--- src/rtl/uart_rx.sv ---
// uart_rx -- 8N1 asynchronous serial receiver, 16x oversampled.
//
// Recovers frames (start, DATA_SIZE data bits LSB first, stop) from the rx
// line using the shared 16x baud tick. Each word is presented on data_out
// with a one-clock rx_done_tick; frame_err travels with it and flags a stop
// bit that sampled low. A word with a framing error is still delivered.
//
// Ports:
//   clk           system clock
//   reset         asynchronous, active-high reset
//   s_tick        one-clk pulse at 16x baud rate
//   rx            serial line, asynchronous to clk, idle high
//   data_out      last received word (holds until the next frame)
//   rx_done_tick  one-clk pulse: data_out / frame_err valid
//   frame_err     stop bit of the last word sampled low
module uart_rx #(
    parameter int DATA_SIZE      = 8,
    parameter int BIT_COUNT_SIZE = $clog2(DATA_SIZE + 1)
) (
    input  logic                 clk,
    input  logic                 reset,
    input  logic                 s_tick,
    input  logic                 rx,
    output logic [DATA_SIZE-1:0] data_out,
    output logic                 rx_done_tick,
    output logic                 frame_err
);

    typedef enum logic [1:0] {IDLE, START, DATA, STOP} state_t;

    localparam logic [BIT_COUNT_SIZE-1:0] LAST_BIT = BIT_COUNT_SIZE'(DATA_SIZE - 1);
    localparam logic [BIT_COUNT_SIZE-1:0] BIT_ONE  = BIT_COUNT_SIZE'(1);

    state_t                    state, state_n;
    logic [3:0]                sample_count, sample_count_n;
    logic [BIT_COUNT_SIZE-1:0] bit_count, bit_count_n;
    logic [DATA_SIZE-1:0]      shift_reg, shift_reg_n;
    logic                      wait_high, wait_high_n;
    logic [DATA_SIZE-1:0]      data_out_n;
    logic                      frame_err_n;
    logic                      rx_done_n;
    logic                      rx_meta, rx_s;

    // Two-flop synchronizer; resets to the idle (high) line level so that
    // reset release never looks like a start bit.
    always_ff @(posedge clk or posedge reset) begin
        if (reset) begin
            rx_meta <= 1'b1;
            rx_s    <= 1'b1;
        end else begin
            rx_meta <= rx;
            rx_s    <= rx_meta;
        end
    end

    always_ff @(posedge clk or posedge reset) begin
        if (reset) begin
            state        <= IDLE;
            sample_count <= '0;
            bit_count    <= '0;
            shift_reg    <= '0;
            wait_high    <= 1'b0;
            data_out     <= '0;
            frame_err    <= 1'b0;
            rx_done_tick <= 1'b0;
        end else begin
            state        <= state_n;
            sample_count <= sample_count_n;
            bit_count    <= bit_count_n;
            shift_reg    <= shift_reg_n;
            wait_high    <= wait_high_n;
            data_out     <= data_out_n;
            frame_err    <= frame_err_n;
            rx_done_tick <= rx_done_n;
        end
    end

    always_comb begin
        state_n        = state;
        sample_count_n = sample_count;
        bit_count_n    = bit_count;
        shift_reg_n    = shift_reg;
        wait_high_n    = wait_high;
        data_out_n     = data_out;
        frame_err_n    = frame_err;
        rx_done_n      = 1'b0;

        if (s_tick) begin
            unique case (state)
                IDLE: begin
                    if (!rx_s) begin
                        state_n        = START;
                        sample_count_n = '0;
                    end
                end
                START: begin
                    // Mid start bit: a line back high here was a glitch.
                    if (sample_count == 4'd7) begin
                        if (!rx_s) begin
                            state_n        = DATA;
                            sample_count_n = '0;
                            bit_count_n    = '0;
                        end else begin
                            state_n = IDLE;
                        end
                    end else begin
                        sample_count_n = sample_count + 4'd1;
                    end
                end
                DATA: begin
                    if (sample_count == 4'd15) begin
                        sample_count_n = '0;
                        shift_reg_n    = {rx_s, shift_reg[DATA_SIZE-1:1]};
                        if (bit_count == LAST_BIT) begin
                            bit_count_n = '0;
                            state_n     = STOP;
                        end else begin
                            bit_count_n = bit_count + BIT_ONE;
                        end
                    end else begin
                        sample_count_n = sample_count + 4'd1;
                    end
                end
                STOP: begin
                    if (wait_high) begin
                        // Hold off until the line recovers so a stuck-low
                        // or break condition yields only one word.
                        if (rx_s) begin
                            wait_high_n = 1'b0;
                            state_n     = IDLE;
                        end
                    end else if (sample_count == 4'd15) begin
                        data_out_n     = shift_reg;
                        frame_err_n    = ~rx_s;
                        rx_done_n      = 1'b1;
                        sample_count_n = '0;
                        if (rx_s) state_n     = IDLE;
                        else      wait_high_n = 1'b1;
                    end else begin
                        sample_count_n = sample_count + 4'd1;
                    end
                end
                default: state_n = IDLE;
            endcase
        end
    end

endmodule
--- config.mk ---
export PLATFORM = ihp-sg13g2
export DESIGN_NAME = uart_rx
export DESIGN_NICKNAME = d
export VERILOG_FILES = /design/src/rtl/uart_rx.sv
export SDC_FILE = /design/constraint.sdc
export NUM_CORES = 1
export LEC_CHECK = 0
export BUFFER_PORTS_ARGS = -buffer_cell sg13g2_buf_2
export CAP_MARGIN = 20
export CORE_MARGIN = 20
export CORE_UTILIZATION = 29
export CTS_BUF_LIST = sg13g2_buf_8
export DETAILED_ROUTE_END_ITERATION = 10
export GPL_TIMING_DRIVEN = 0
export HOLD_SLACK_MARGIN = 0.02
export SETUP_SLACK_MARGIN = 0.05
export SLEW_MARGIN = 20
export SYNTH_ARGS = -nofsm -noshare
export SYNTH_HDL_FRONTEND = slang
export SYNTH_SLANG_ARGS = --single-unit
--- constraint.sdc ---
create_clock -name clk -period 1.1 [get_ports clk]
set_input_delay 0.165 -clock clk [delete_from_list [all_inputs] [get_ports clk]]
set_output_delay 0.165 -clock clk [all_outputs]
set_load 0.03 [all_outputs]
# Word level (Yosys, flattened, before mapping)
# Cells that the tools add are included.
[word_totals]
reg_bits = 31
out_inout_bits = 10
word_cells = 61
input_bits = 4
[op_classes]
n_reduce_logical = 8
addsub = 2
mux = 26
n_bitwise = 2
eq_ne = 13
[op_table]
columns = ["operator", "count"]
rows = [
  ["2-to-1 mux 4 bit", 8],
  ["2-to-1 mux 2 bit", 8],
  ["case mux 4 bit (4 select lines)", 1],
  ["inequality test 2 bit, second input constant", 6],
  ["adder 4 x 1 -> 4 bit, second input constant", 2],
  ["equality test 4 x 3 -> 1 bit, second input constant", 2],
  ["case mux 2 bit (4 select lines)", 1],
  ["case mux 4 bit (2 select lines)", 1],
  ["2-to-1 mux 1 bit", 7],
  ["AND reduction 6 bit", 1],
  ["AND reduction 5 bit", 1],
  ["equality test 2 bit, second input constant", 2],
  ["equality test 4 bit, second input constant", 1],
  ["AND reduction 2 bit", 2],
  ["AND reduction 4 bit", 1],
  ["inequality test 3 bit, second input constant", 1],
  ["AND reduction 3 bit", 1],
  ["equality test 2 x 1 -> 1 bit, second input constant", 1],
  ["zero test 2 bit", 1],
  ["NOT 1 bit", 2],
  ["nonzero test 2 bit", 1],
]

# Logic depth before layout (Yosys ltp)
# Gate-level depths: netlist of run 1.
[depth]
depth_word = 5
ltp_mapped = 6

# Worst setup path before layout of run 1
# No wires, ideal clock.
[synth_timing]
path_kind = "register to register"
start = "register sample_count[0]"
end = "register data_out[0]"
period_less_slack_ns = 0.978
t_required_ns = 0.978
slack_ns = 0.122
t_arrival_ns = 0.856
path_stages_with_launch = 6
path_buffers = 1
setup_time_ns = 0.122
cell_sequence = "dfrbpq_1 -> and3_2 -> nand4_1 -> nor2_2 -> buf_8 -> mux2_1"
[synth_between]
elab_chain_len = 2
[synth_lines]
columns = ["element", "line_no", "rtl"]
rows = [
  ["start: declaration", "35", "logic [3:0] sample_count, sample_count_n;"],
  ["start signal: assignment", "68", "sample_count <= sample_count_n;"],
  ["equality test 4 bit", "132", "end else if (sample_count == 4'd15) begin"],
  ["AND reduction 4 bit (no source line)", "-", ""],
  ["end signal: assignment", "72", "data_out <= data_out_n;"],
  ["end: declaration", "24", "output logic [DATA_SIZE-1:0] data_out,"],
]
# Every way passes these cells.
# A chain may end at the register's enable or synchronous reset.

# Worst setup path after layout of run 1
[layout_timing]
start = "register state[0]"
end = "register data_out[7]"
[layout_between]
elab_chain_len = 2
[layout_lines]
columns = ["element", "line_no", "rtl"]
rows = [
  ["start: declaration", "34", "state_t state, state_n;"],
  ["start signal: assignment", "67", "state <= state_n;"],
  ["equality test 2 bit", "89", "unique case (state)"],
  ["AND reduction 4 bit (no source line)", "-", ""],
]
# Every way passes these cells.

==> flow_summary.ini, run 1 <==
[route]
drtPass1Iterations = 4
drt_iter0_markers = 77
final_antenna_net_count = 0
drc_errors = 0
wl_metal3_mm = 1.83
finalWirelength_mm = 4.24
vias = 1066
wl_metal2_mm = 2.29
route.metal4.wl_um = 115
wire_per_inst_um = 23.5
drt-vias-per-instance = 5.92

[clocking]
numCtsBuffers = 9
clock_latency_ns = 0.16
hold_buffers = 0
clkSlewWorstSetupHoldPaths_ns = 0.02
htree_levels = 3
numClockSinks = 31
cts_tree = built
cts_root_buf = buf_8
clk_path_buf_depth = 2

[critical_path]
cp_max_fo = 8
crit_buf_inv = 3
cp_slowest_cell = dfrbpq_2
crit_top_cell = buf_8
cpLargestDelayFamily = simple AND/OR/NAND/NOR gates
r2r_setup_slack_ns = 0.03
crit_path_start_kind = flop
slowest_delay_ns = 0.19
worstSetupPathType = reg -> reg
r2r_end = data_out[7]
path_cells = buf_8 -> and2_2 -> nand4_1 -> nor2_2 -> buf_8 -> buf_16 -> mux2_1
rr_startpoint = state[0]
crit_path_end_kind = flop
rr_worst_depth = 7
cp_data_required_time_ns = 1.15
crit_arrival_ns = 1.12

[timing]
holdWs_ns = 0.104
slew_headroom_pct = 90.2
setup-violations-final = 0
post-route-min-period_ns = 1.07
hold_viol = 0
report.final.slew_viol_count = 0
setup_tns_ns = 0
fmax_mhz = 931
fin_crit_sh_pct = 97.6
drv_fanout = 0
fin_skew_ns = 0.00271
grt_setup_unrepaired = yes
tightest_slew_ns = 0.246

[grt]
grt_pass1_wl_mm = 6.41
grt_overflow = 0
grt_max_degree = 9
grt_pass1_vias = 1047
track_usage_pct = 3.36
grt_util_metal4_pct = 0
busiest_layer = Metal2
grtUsagemetal2_pct = 8.63
use_metal3_pct = 5.23
antenna_found_initial = 0

[synth]
ys_ff_latch = 31
yosysTopAreaCellShare_pct = 58.7
netlist_top_cells_area = dfrbpq_1 59%, mux2_1 11%, o21ai_1 3.2%
synth.cell_area_sq_mm = 0.00259
syn_inst = 129
yosysSeqAreaShare_pct = 58.7
syn_avg_cell_area_sq_um = 20.0
syn_nets = 133
synthDistinctLibCells = 27
synth_ff_type = dfrbpq_1
yosysTopAreaCell = dfrbpq_1
ys_warn_count = 1

[floorplan]
start_util_pct = 30.3
num_rows = 24
die_area_sq_mm = 0.0181
core_area_sq_mm = 0.00853
die_h_um = 134
ios = 14
die_w_um = 134
tapCellCount = 0

[finish]
final_core_util_pct = 38.4
antennaDiodeCount = 0
final_cell_mix = 27 x dfrbpq_1, 23 x buf_1, 16 x mux2_1, 15 x buf_2, 14 x buf_8
layout_commonest_cell = dfrbpq_1
drive_gt1_share_pct = 25.0
fin_area_sq_mm = 0.00327
syn_to_final_growth_pct = 26.7
nets = 185

[job]
drv_cap = 0

[placement]
gp_congestion = 0.453
dpl_cell_area_sq_mm = 0.00279
portBuffers = 13
dp_hpwl_mm = 2.92

[hold_path]
whs_endpoint = rx_meta
min_from = rx
hold_path_depth = 2
min_path_type = in -> reg

[power]
power.leakage_nw = 354
p_total_mw = 3.75
p_per_area_mw_per_mm2 = 1150
vdd_drop_max_v = 0.00605

[run_status]
status = finished, final reports clean
[cells by family after synthesis]
group	Yosys count	share of synthesized area (%)
flip-flops	31	58.7
AO/OA/AOI/OAI	20	7.72
AND/OR/NAND/NOR	47	17.2
buffers and inverters	15	5.12
multiplexers	16	11.2
[per-stage QoR]
step / instances / worst slack [ns]
floorplan: 129 / 0.122
global placement: 142 / -0.0765
detailed placement: 154 / -0.386
CTS: 171 / 0.0274
global route: 180 / -0.0350
finish: 180 / 0.0262
[Yosys cell counts, types with 2 or more instances]
library cell   n
a21oi_1        6
a221oi_1       2
a22oi_1        2
and2_1         2
buf_1          3
buf_8          2
dfrbpq_1      31
inv_1          9
mux2_1        16
nand2_1       11
nand3_1        8
nand4_1        5
nor2_1         5
nor2b_1        4
nor3_1         3
o21ai_1        9
[layout make-up]
class | instances | area, sq um
buffer | 5 | 70.8
clock buffer | 9 | 212
clock inverter | 1 | 5.44
fill | 517 | 5260
inverter | 9 | 49.0
multi-input combinational | 83 | 942
sequential | 31 | 1530
timing repair buffer | 42 | 470
[timing repair]
item | in CTS | in global routing
gates resized for setup | 20 | 5
setup endpoints to repair | 23 | 19
pin swaps | 5 | 7
gates cloned | 0 | 0
setup buffers | 8 | 9
[layer usage]
layer	vias to the layer above	share of wire (%)
Metal2	465	54
Metal3	20	43
Metal5	-	0
Metal1	581	-
Metal4	0	2.7
[worst max path at each step]
stage / start / end / slack [ns] / cells after the start
floorplan: sample_count[0] / data_out[0] / 0.12 / 5
global placement: reset / sample_count[0] / -0.08 / 2
detailed placement: state[0] / data_out[0] / -0.39 / 8
CTS: sample_count[2] / data_out[0] / 0.03 / 6
global route: state[0] / data_out[0] / -0.04 / 7
finish: state[0] / data_out[7] / 0.03 / 7
[where the power goes]
part,total [mW],internal (mW),switching (mW)
logic,0.813,0.393,0.420
clock network,0.906,0.601,0.305
registers,2.03,1.91,0.123
No activity file was read; power rests on OpenSTA's default activity.
==> run 2, diff against run 1 <==
--- a/config.mk
+++ b/config.mk
@@ -5,14 +5,16 @@
 export SDC_FILE = /design/constraint.sdc
 export NUM_CORES = 1
 export LEC_CHECK = 0
+export ABC_AREA = 1
 export BUFFER_PORTS_ARGS = -buffer_cell sg13g2_buf_2
 export CAP_MARGIN = 20
 export CORE_MARGIN = 20
-export CORE_UTILIZATION = 29
+export CORE_UTILIZATION = 55
 export CTS_BUF_LIST = sg13g2_buf_8
 export DETAILED_ROUTE_END_ITERATION = 10
 export GPL_TIMING_DRIVEN = 0
 export HOLD_SLACK_MARGIN = 0.02
+export PLACE_DENSITY = 0.77
 export SETUP_SLACK_MARGIN = 0.05
 export SLEW_MARGIN = 20
 export SYNTH_ARGS = -nofsm -noshare
==> constraint.sdc (replaced) <==
create_clock -name clk -period 1.25 [get_ports clk]
set_input_delay 0.1875 -clock clk [delete_from_list [all_inputs] [get_ports clk]]
set_output_delay 0.1875 -clock clk [all_outputs]
set_load 0.03 [all_outputs]
==> run 2 against run 1 <==
  * Maximum frequency decreased by 1.2%
  * Wire length decreased by 5.5%
  * Critical endpoint is now shift_reg[6]
  * Register-to-register slack gained 0.14 ns
==> flow_summary.ini, run 2 <==
[timing]
drv_fanout = 0
setup_tns_ns = 0
report.final.slew_viol_count = 0
fmax_mhz = 920
post-route-min-period_ns = 1.09
holdWs_ns = 0.134
slew_headroom_pct = 90.8
fin_crit_sh_pct = 86.9
tightest_slew_ns = 0.230
setup-violations-final = 0
grt_setup_unrepaired = no
hold_viol = 0
fin_skew_ns = 0.00305

[grt]
track_usage_pct = 5.06
antenna_found_initial = 0
grt_overflow = 0
grt_max_degree = 9
grt_pass1_wl_mm = 6.61
grt_pass1_vias = 1151

[route]
drt-vias-per-instance = 5.65
drt_iter0_markers = 32
vias = 1130
drc_errors = 0
drtPass1Iterations = 4
finalWirelength_mm = 4.00
wire_per_inst_um = 20.0
final_antenna_net_count = 0

[clocking]
cts_root_buf = buf_8
numCtsBuffers = 9
numClockSinks = 31
cts_tree = built
clock_latency_ns = 0.16
clk_path_buf_depth = 2
htree_levels = 3
clkSlewWorstSetupHoldPaths_ns = 0.02
hold_buffers = 0

[power]
p_per_area_mw_per_mm2 = 887
vdd_drop_max_v = 0.00807
power.leakage_nw = 104

[hold_path]
whs_endpoint = rx_meta
min_from = rx
hold_path_depth = 2
min_path_type = in -> reg

[critical_path]
rr_worst_depth = 9
cp_data_required_time_ns = 1.28
cp_max_fo = 8
r2r_setup_slack_ns = 0.16
crit_arrival_ns = 1.12
rr_startpoint = sample_count[1]
crit_path_start_kind = flop
worstSetupPathType = reg -> reg
r2r_end = shift_reg[6]
crit_path_end_kind = flop

[floorplan]
num_rows = 17
ios = 14
tapCellCount = 0
die_w_um = 109
die_area_sq_mm = 0.0118
die_h_um = 109
start_util_pct = 59.1
core_area_sq_mm = 0.00438

[finish]
nets = 205
antennaDiodeCount = 0
layout_commonest_cell = nand2_1
syn_to_final_growth_pct = 17.8
drive_gt1_share_pct = 20.0
fill_cells = 195
final_cell_mix = 36 x nand2_1, 30 x inv_1, 29 x o21ai_1, 29 x dfrbpq_1, 14 x buf_2

[synth]
syn_inst = 163
yosysTopAreaCell = dfrbpq_1
synth_most_common_cell = nand2_1
ys_warn_count = 1
yosysSeqAreaShare_pct = 58.7
ys_ff_latch = 31
netlist_top_cells_area = dfrbpq_1 59%, nand2_1 10%, o21ai_1 10%
synth_common_cells = 37 x nand2_1, 31 x dfrbpq_1, 29 x inv_1, 29 x o21ai_1
syn_nets = 167
synthDistinctLibCells = 18
synth.cell_area_sq_mm = 0.00259
syn_avg_cell_area_sq_um = 15.9
yosysTopAreaCellShare_pct = 58.7
synth_ff_type = dfrbpq_1

[placement]
portBuffers = 13
gp_congestion = 0.494
dp_hpwl_mm = 3.07

[run_status]
status = finished, final reports clean

[job]
drv_cap = 0
run 2: cell types whose count changed in the layout (fill, tap and decap cells not counted), moves of 6 or more:
cell	before	now
nand2_1	11	36
inv_1	10	30
o21ai_1	9	29
mux2_1	16	1
buf_1	23	11
nand2_2	0	6
run 2: logic make-up after synthesis:
| family | after synthesis | synth area share, % |
|---|---|---|
| flip-flops | 31 | 58.7 |
| multiplexers | 1 | 0.701 |
| AND/OR/NAND/NOR | 64 | 20.0 |
| AO/OA/AOI/OAI | 34 | 12.2 |
| buffers and inverters | 33 | 8.41 |
run 2: where the power goes:
part           internal [mW]  switching [mW]  total (mW)
Sequential              1.51          0.0625        1.57
Combinational          0.127           0.223       0.349
Clock                  0.529           0.261       0.790
run 2: worst max path at each step:
stage | startpoint | to | slack [ns]
after floorplan | reset | bit_count[0] | 0.32
after global placement | reset | sample_count[2] | 0.09
after detailed placement | sample_count[0] | data_out[7] | 0.02
after CTS | sample_count[0] | data_out[7] | 0.06
after global routing | sample_count[1] | shift_reg[6] | 0.06
final | sample_count[1] | shift_reg[6] | 0.16
run 2: repair_timing:
item                                    in CTS  in global routing
pin swaps                                    0                  2
resized for setup                            2                  6
endpoints found under the setup margin       9                 13
setup buffers                                0                  6
run 2: worst max-delay path, cell delays in order (launching register included):
cell and delay, ns:
dfrbpq_1 0.19, nand2_2 0.07, nor2b_2 0.09, nand2_2 0.09, inv_2 0.05, nand3_1 0.08, buf_4 0.10, buf_8 0.08
buf_4 0.09, o21ai_1 0.11
run 2: layer usage:
| metal | vias to the layer above | track usage, % | routed length (um) |
|---|---|---|---|
| Metal5 | - | 0 | 0 |
| Metal4 | 0 | 0.0805 | 109 |
| Metal3 | 24 | 7.56 | 1670 |
| Metal2 | 490 | 13.4 | 2230 |
| Metal1 | 616 | - | - |
run 2: stage by stage:
step / util, % / setup WS (ns) / instance area (sq um) / power, mW / cells
6_report: 69.6 / 0.163 / 3050 / 2.71 / 200
5_1_grt: 69.6 / 0.0561 / 3050 / 2.82 / 200
4_1_cts: 68.2 / 0.0583 / 2990 / 2.70 / 194
3_5_place_dp: 63.1 / 0.0228 / 2770 / 1.90 / 184
3_3_place_gp: 61.8 / 0.0924 / 2710 / 1.87 / 176
2_1_floorplan: - / 0.318 / 2590 / 1.82 / 163
run 2: final cells by class:
type	count	area (sq um)	area share, %
plain buffers	3	52.6	1.73
clock buffers	9	212	6.96
clock inverters	1	5.44	0.178
inverters	30	165	5.41
multi-input cells	99	856	28.1
flip-flops and latches	31	1520	49.9
repair buffers	27	236	7.73
==> run 3, diff against run 2 <==
--- a/config.mk
+++ b/config.mk
@@ -9,13 +9,13 @@
 export BUFFER_PORTS_ARGS = -buffer_cell sg13g2_buf_2
 export CAP_MARGIN = 20
 export CORE_MARGIN = 20
-export CORE_UTILIZATION = 55
+export CORE_UTILIZATION = 34
 export CTS_BUF_LIST = sg13g2_buf_8
 export DETAILED_ROUTE_END_ITERATION = 10
 export GPL_TIMING_DRIVEN = 0
 export HOLD_SLACK_MARGIN = 0.02
-export PLACE_DENSITY = 0.77
 export SETUP_SLACK_MARGIN = 0.05
+export SKIP_CTS_REPAIR_TIMING = 1
 export SLEW_MARGIN = 20
 export SYNTH_ARGS = -nofsm -noshare
 export SYNTH_HDL_FRONTEND = slang
==> run 3 against run 2 <==
  * Sequential power is essentially flat
  * Die area grew 37%
  * Sequential share of layout area grew 0.39 points
  * Clock power grew 1%
  * Hold slack lost 0.0084 ns
  * Cell area shrank 1.0%
  * Sequential cell count is the same
  * Highest routed layer is now Metal5
==> flow_summary.ini, run 3 (same netlist as run 2, synthesis figures left out) <==
[run_status]
status = finished, final reports clean

[timing]
tightest_slew_ns = 0.234
fin_skew_ns = 0.00311
setup_tns_ns = 0
post-route-min-period_ns = 1.11
setup-violations-final = 0
setup_ws_ns = 0.142
report.final.slew_viol_count = 0
hold_viol = 0
drv_fanout = 0
grt_setup_unrepaired = no
fmax_mhz = 902
slew_headroom_pct = 90.7
fin_crit_sh_pct = 88.6
holdWs_ns = 0.125

[finish]
final_cells = 196
drive_gt1_share_pct = 19.9
syn_to_final_growth_pct = 16.6
fin_area_sq_mm = 0.00302
antennaDiodeCount = 0
layout_commonest_cell = nand2_1
fill_cells = 460
final_cell_mix = 36 x nand2_1, 31 x dfrbpq_1, 30 x inv_1, 29 x o21ai_1, 15 x buf_2
nets = 201

[route]
drt-vias-per-instance = 5.61
final_antenna_net_count = 0
drc_errors = 0
route.metal4.wl_um = 54
wl_metal3_mm = 1.73
vias = 1099
wire_per_inst_um = 19.7
wl_metal2_mm = 2.07
drtPass1Iterations = 6
drt_iter0_markers = 39
finalWirelength_mm = 3.87

[grt]
antenna_found_initial = 0
grt_overflow = 0
track_usage_pct = 3.73
grt_max_degree = 9
grt_pass1_wl_mm = 6.44
grt_pass1_vias = 1118

[clocking]
htree_levels = 3
numCtsBuffers = 9
clk_path_buf_depth = 2
numClockSinks = 31
cts_root_buf = buf_8
clock_latency_ns = 0.17
clkSlewWorstSetupHoldPaths_ns = 0.02
cts_tree = built

[critical_path]
worstSetupEndpoint = shift_reg[6]
cp_slowest_cell = dfrbpq_1
crit_path_start_kind = flop
path_cells = nand2_2 -> nor2b_2 -> nand2_2 -> inv_2 -> nand3_1 -> buf_4 -> buf_8 -> buf_2 -> o21ai_1
cp_data_required_time_ns = 1.28
crit_top_cell = nand2_2
cp_max_fo = 8
crit_buf_inv = 4
crit_arrival_ns = 1.14
worstSetupPathDepth = 9
worstSetupPathType = reg -> reg
crit_path_end_kind = flop
startpoint = sample_count[0]
r2r_end = shift_reg[6]
slowest_delay_ns = 0.21
cpLargestDelayFamily = buffers and inverters
rr_startpoint = sample_count[0]
r2r_setup_slack_ns = 0.14
rr_worst_depth = 9

[power]
vdd_drop_max_v = 0.00894
power.leakage_nw = 275
p_per_area_mw_per_mm2 = 893

[placement]
gp_congestion = 0.470
portBuffers = 13
pre_cts_slack_ns = 0.00367
dpl_cell_area_sq_mm = 0.00277
dp_hpwl_mm = 2.92
dp.cells = 184

[floorplan]
die_area_sq_mm = 0.0162
tapCellCount = 0
die_h_um = 127
core_area_sq_mm = 0.00722
ios = 14
die_w_um = 127
start_util_pct = 35.8
num_rows = 22

[hold_path]
hold_path_depth = 2
min_path_type = in -> reg

[job]
drv_cap = 0
run 3: how the worst min path moves through the flow:
stage / start / to / slack, ns
2_1_floorplan: rx_meta / rx_s / 0.18
3_3_place_gp: rx_meta / rx_s / 0.18
3_5_place_dp: rx_meta / rx_s / 0.18
4_1_cts: rx / rx_meta / 0.12
5_1_grt: rx / rx_meta / 0.12
6_report: rx / rx_meta / 0.13
run 3: cell type report:
cell class                 instances  area [sq um]  area share (%)
sequential                        31          1520            50.3
timing repair buffer              23           201            6.67
multi-input combinational         99           864            28.6
buffer                             3          52.6            1.74
clock inverter                     1          5.44           0.180
inverter                          30           165            5.47
clock buffer                       9           212            7.03
run 3: stage by stage:
stage,util (%),power [mW]
floorplan,-,1.82
global placement,37.5,1.88
detailed placement,38.3,1.90
CTS,41.3,2.71
global route,41.8,2.82
finish,41.8,2.70
run 3: per-layer routing:
| metal | part of all wire [%] | global-route usage (%) |
|---|---|---|
| Metal5 | 0.16 | 0 |
| Metal4 | 1.4 | 0 |
| Metal3 | 45 | 5.93 |
| Metal2 | 54 | 9.43 |
run 3: report_power, final:
| part | switching [mW] | total (mW) | internal (mW) |
|---|---|---|---|
| Clock | 0.270 | 0.798 | 0.528 |
| Sequential | 0.0590 | 1.56 | 1.50 |
| Combinational | 0.215 | 0.340 | 0.124 |
run 3: worst reg2reg max path, stage delays in order, from the launching register on:
cell      delay (ns)
dfrbpq_1        0.21
nand2_2         0.07
nor2b_2         0.09
nand2_2         0.07
inv_2           0.05
nand3_1         0.07
buf_4           0.11
buf_8           0.08
buf_2           0.11
o21ai_1         0.10
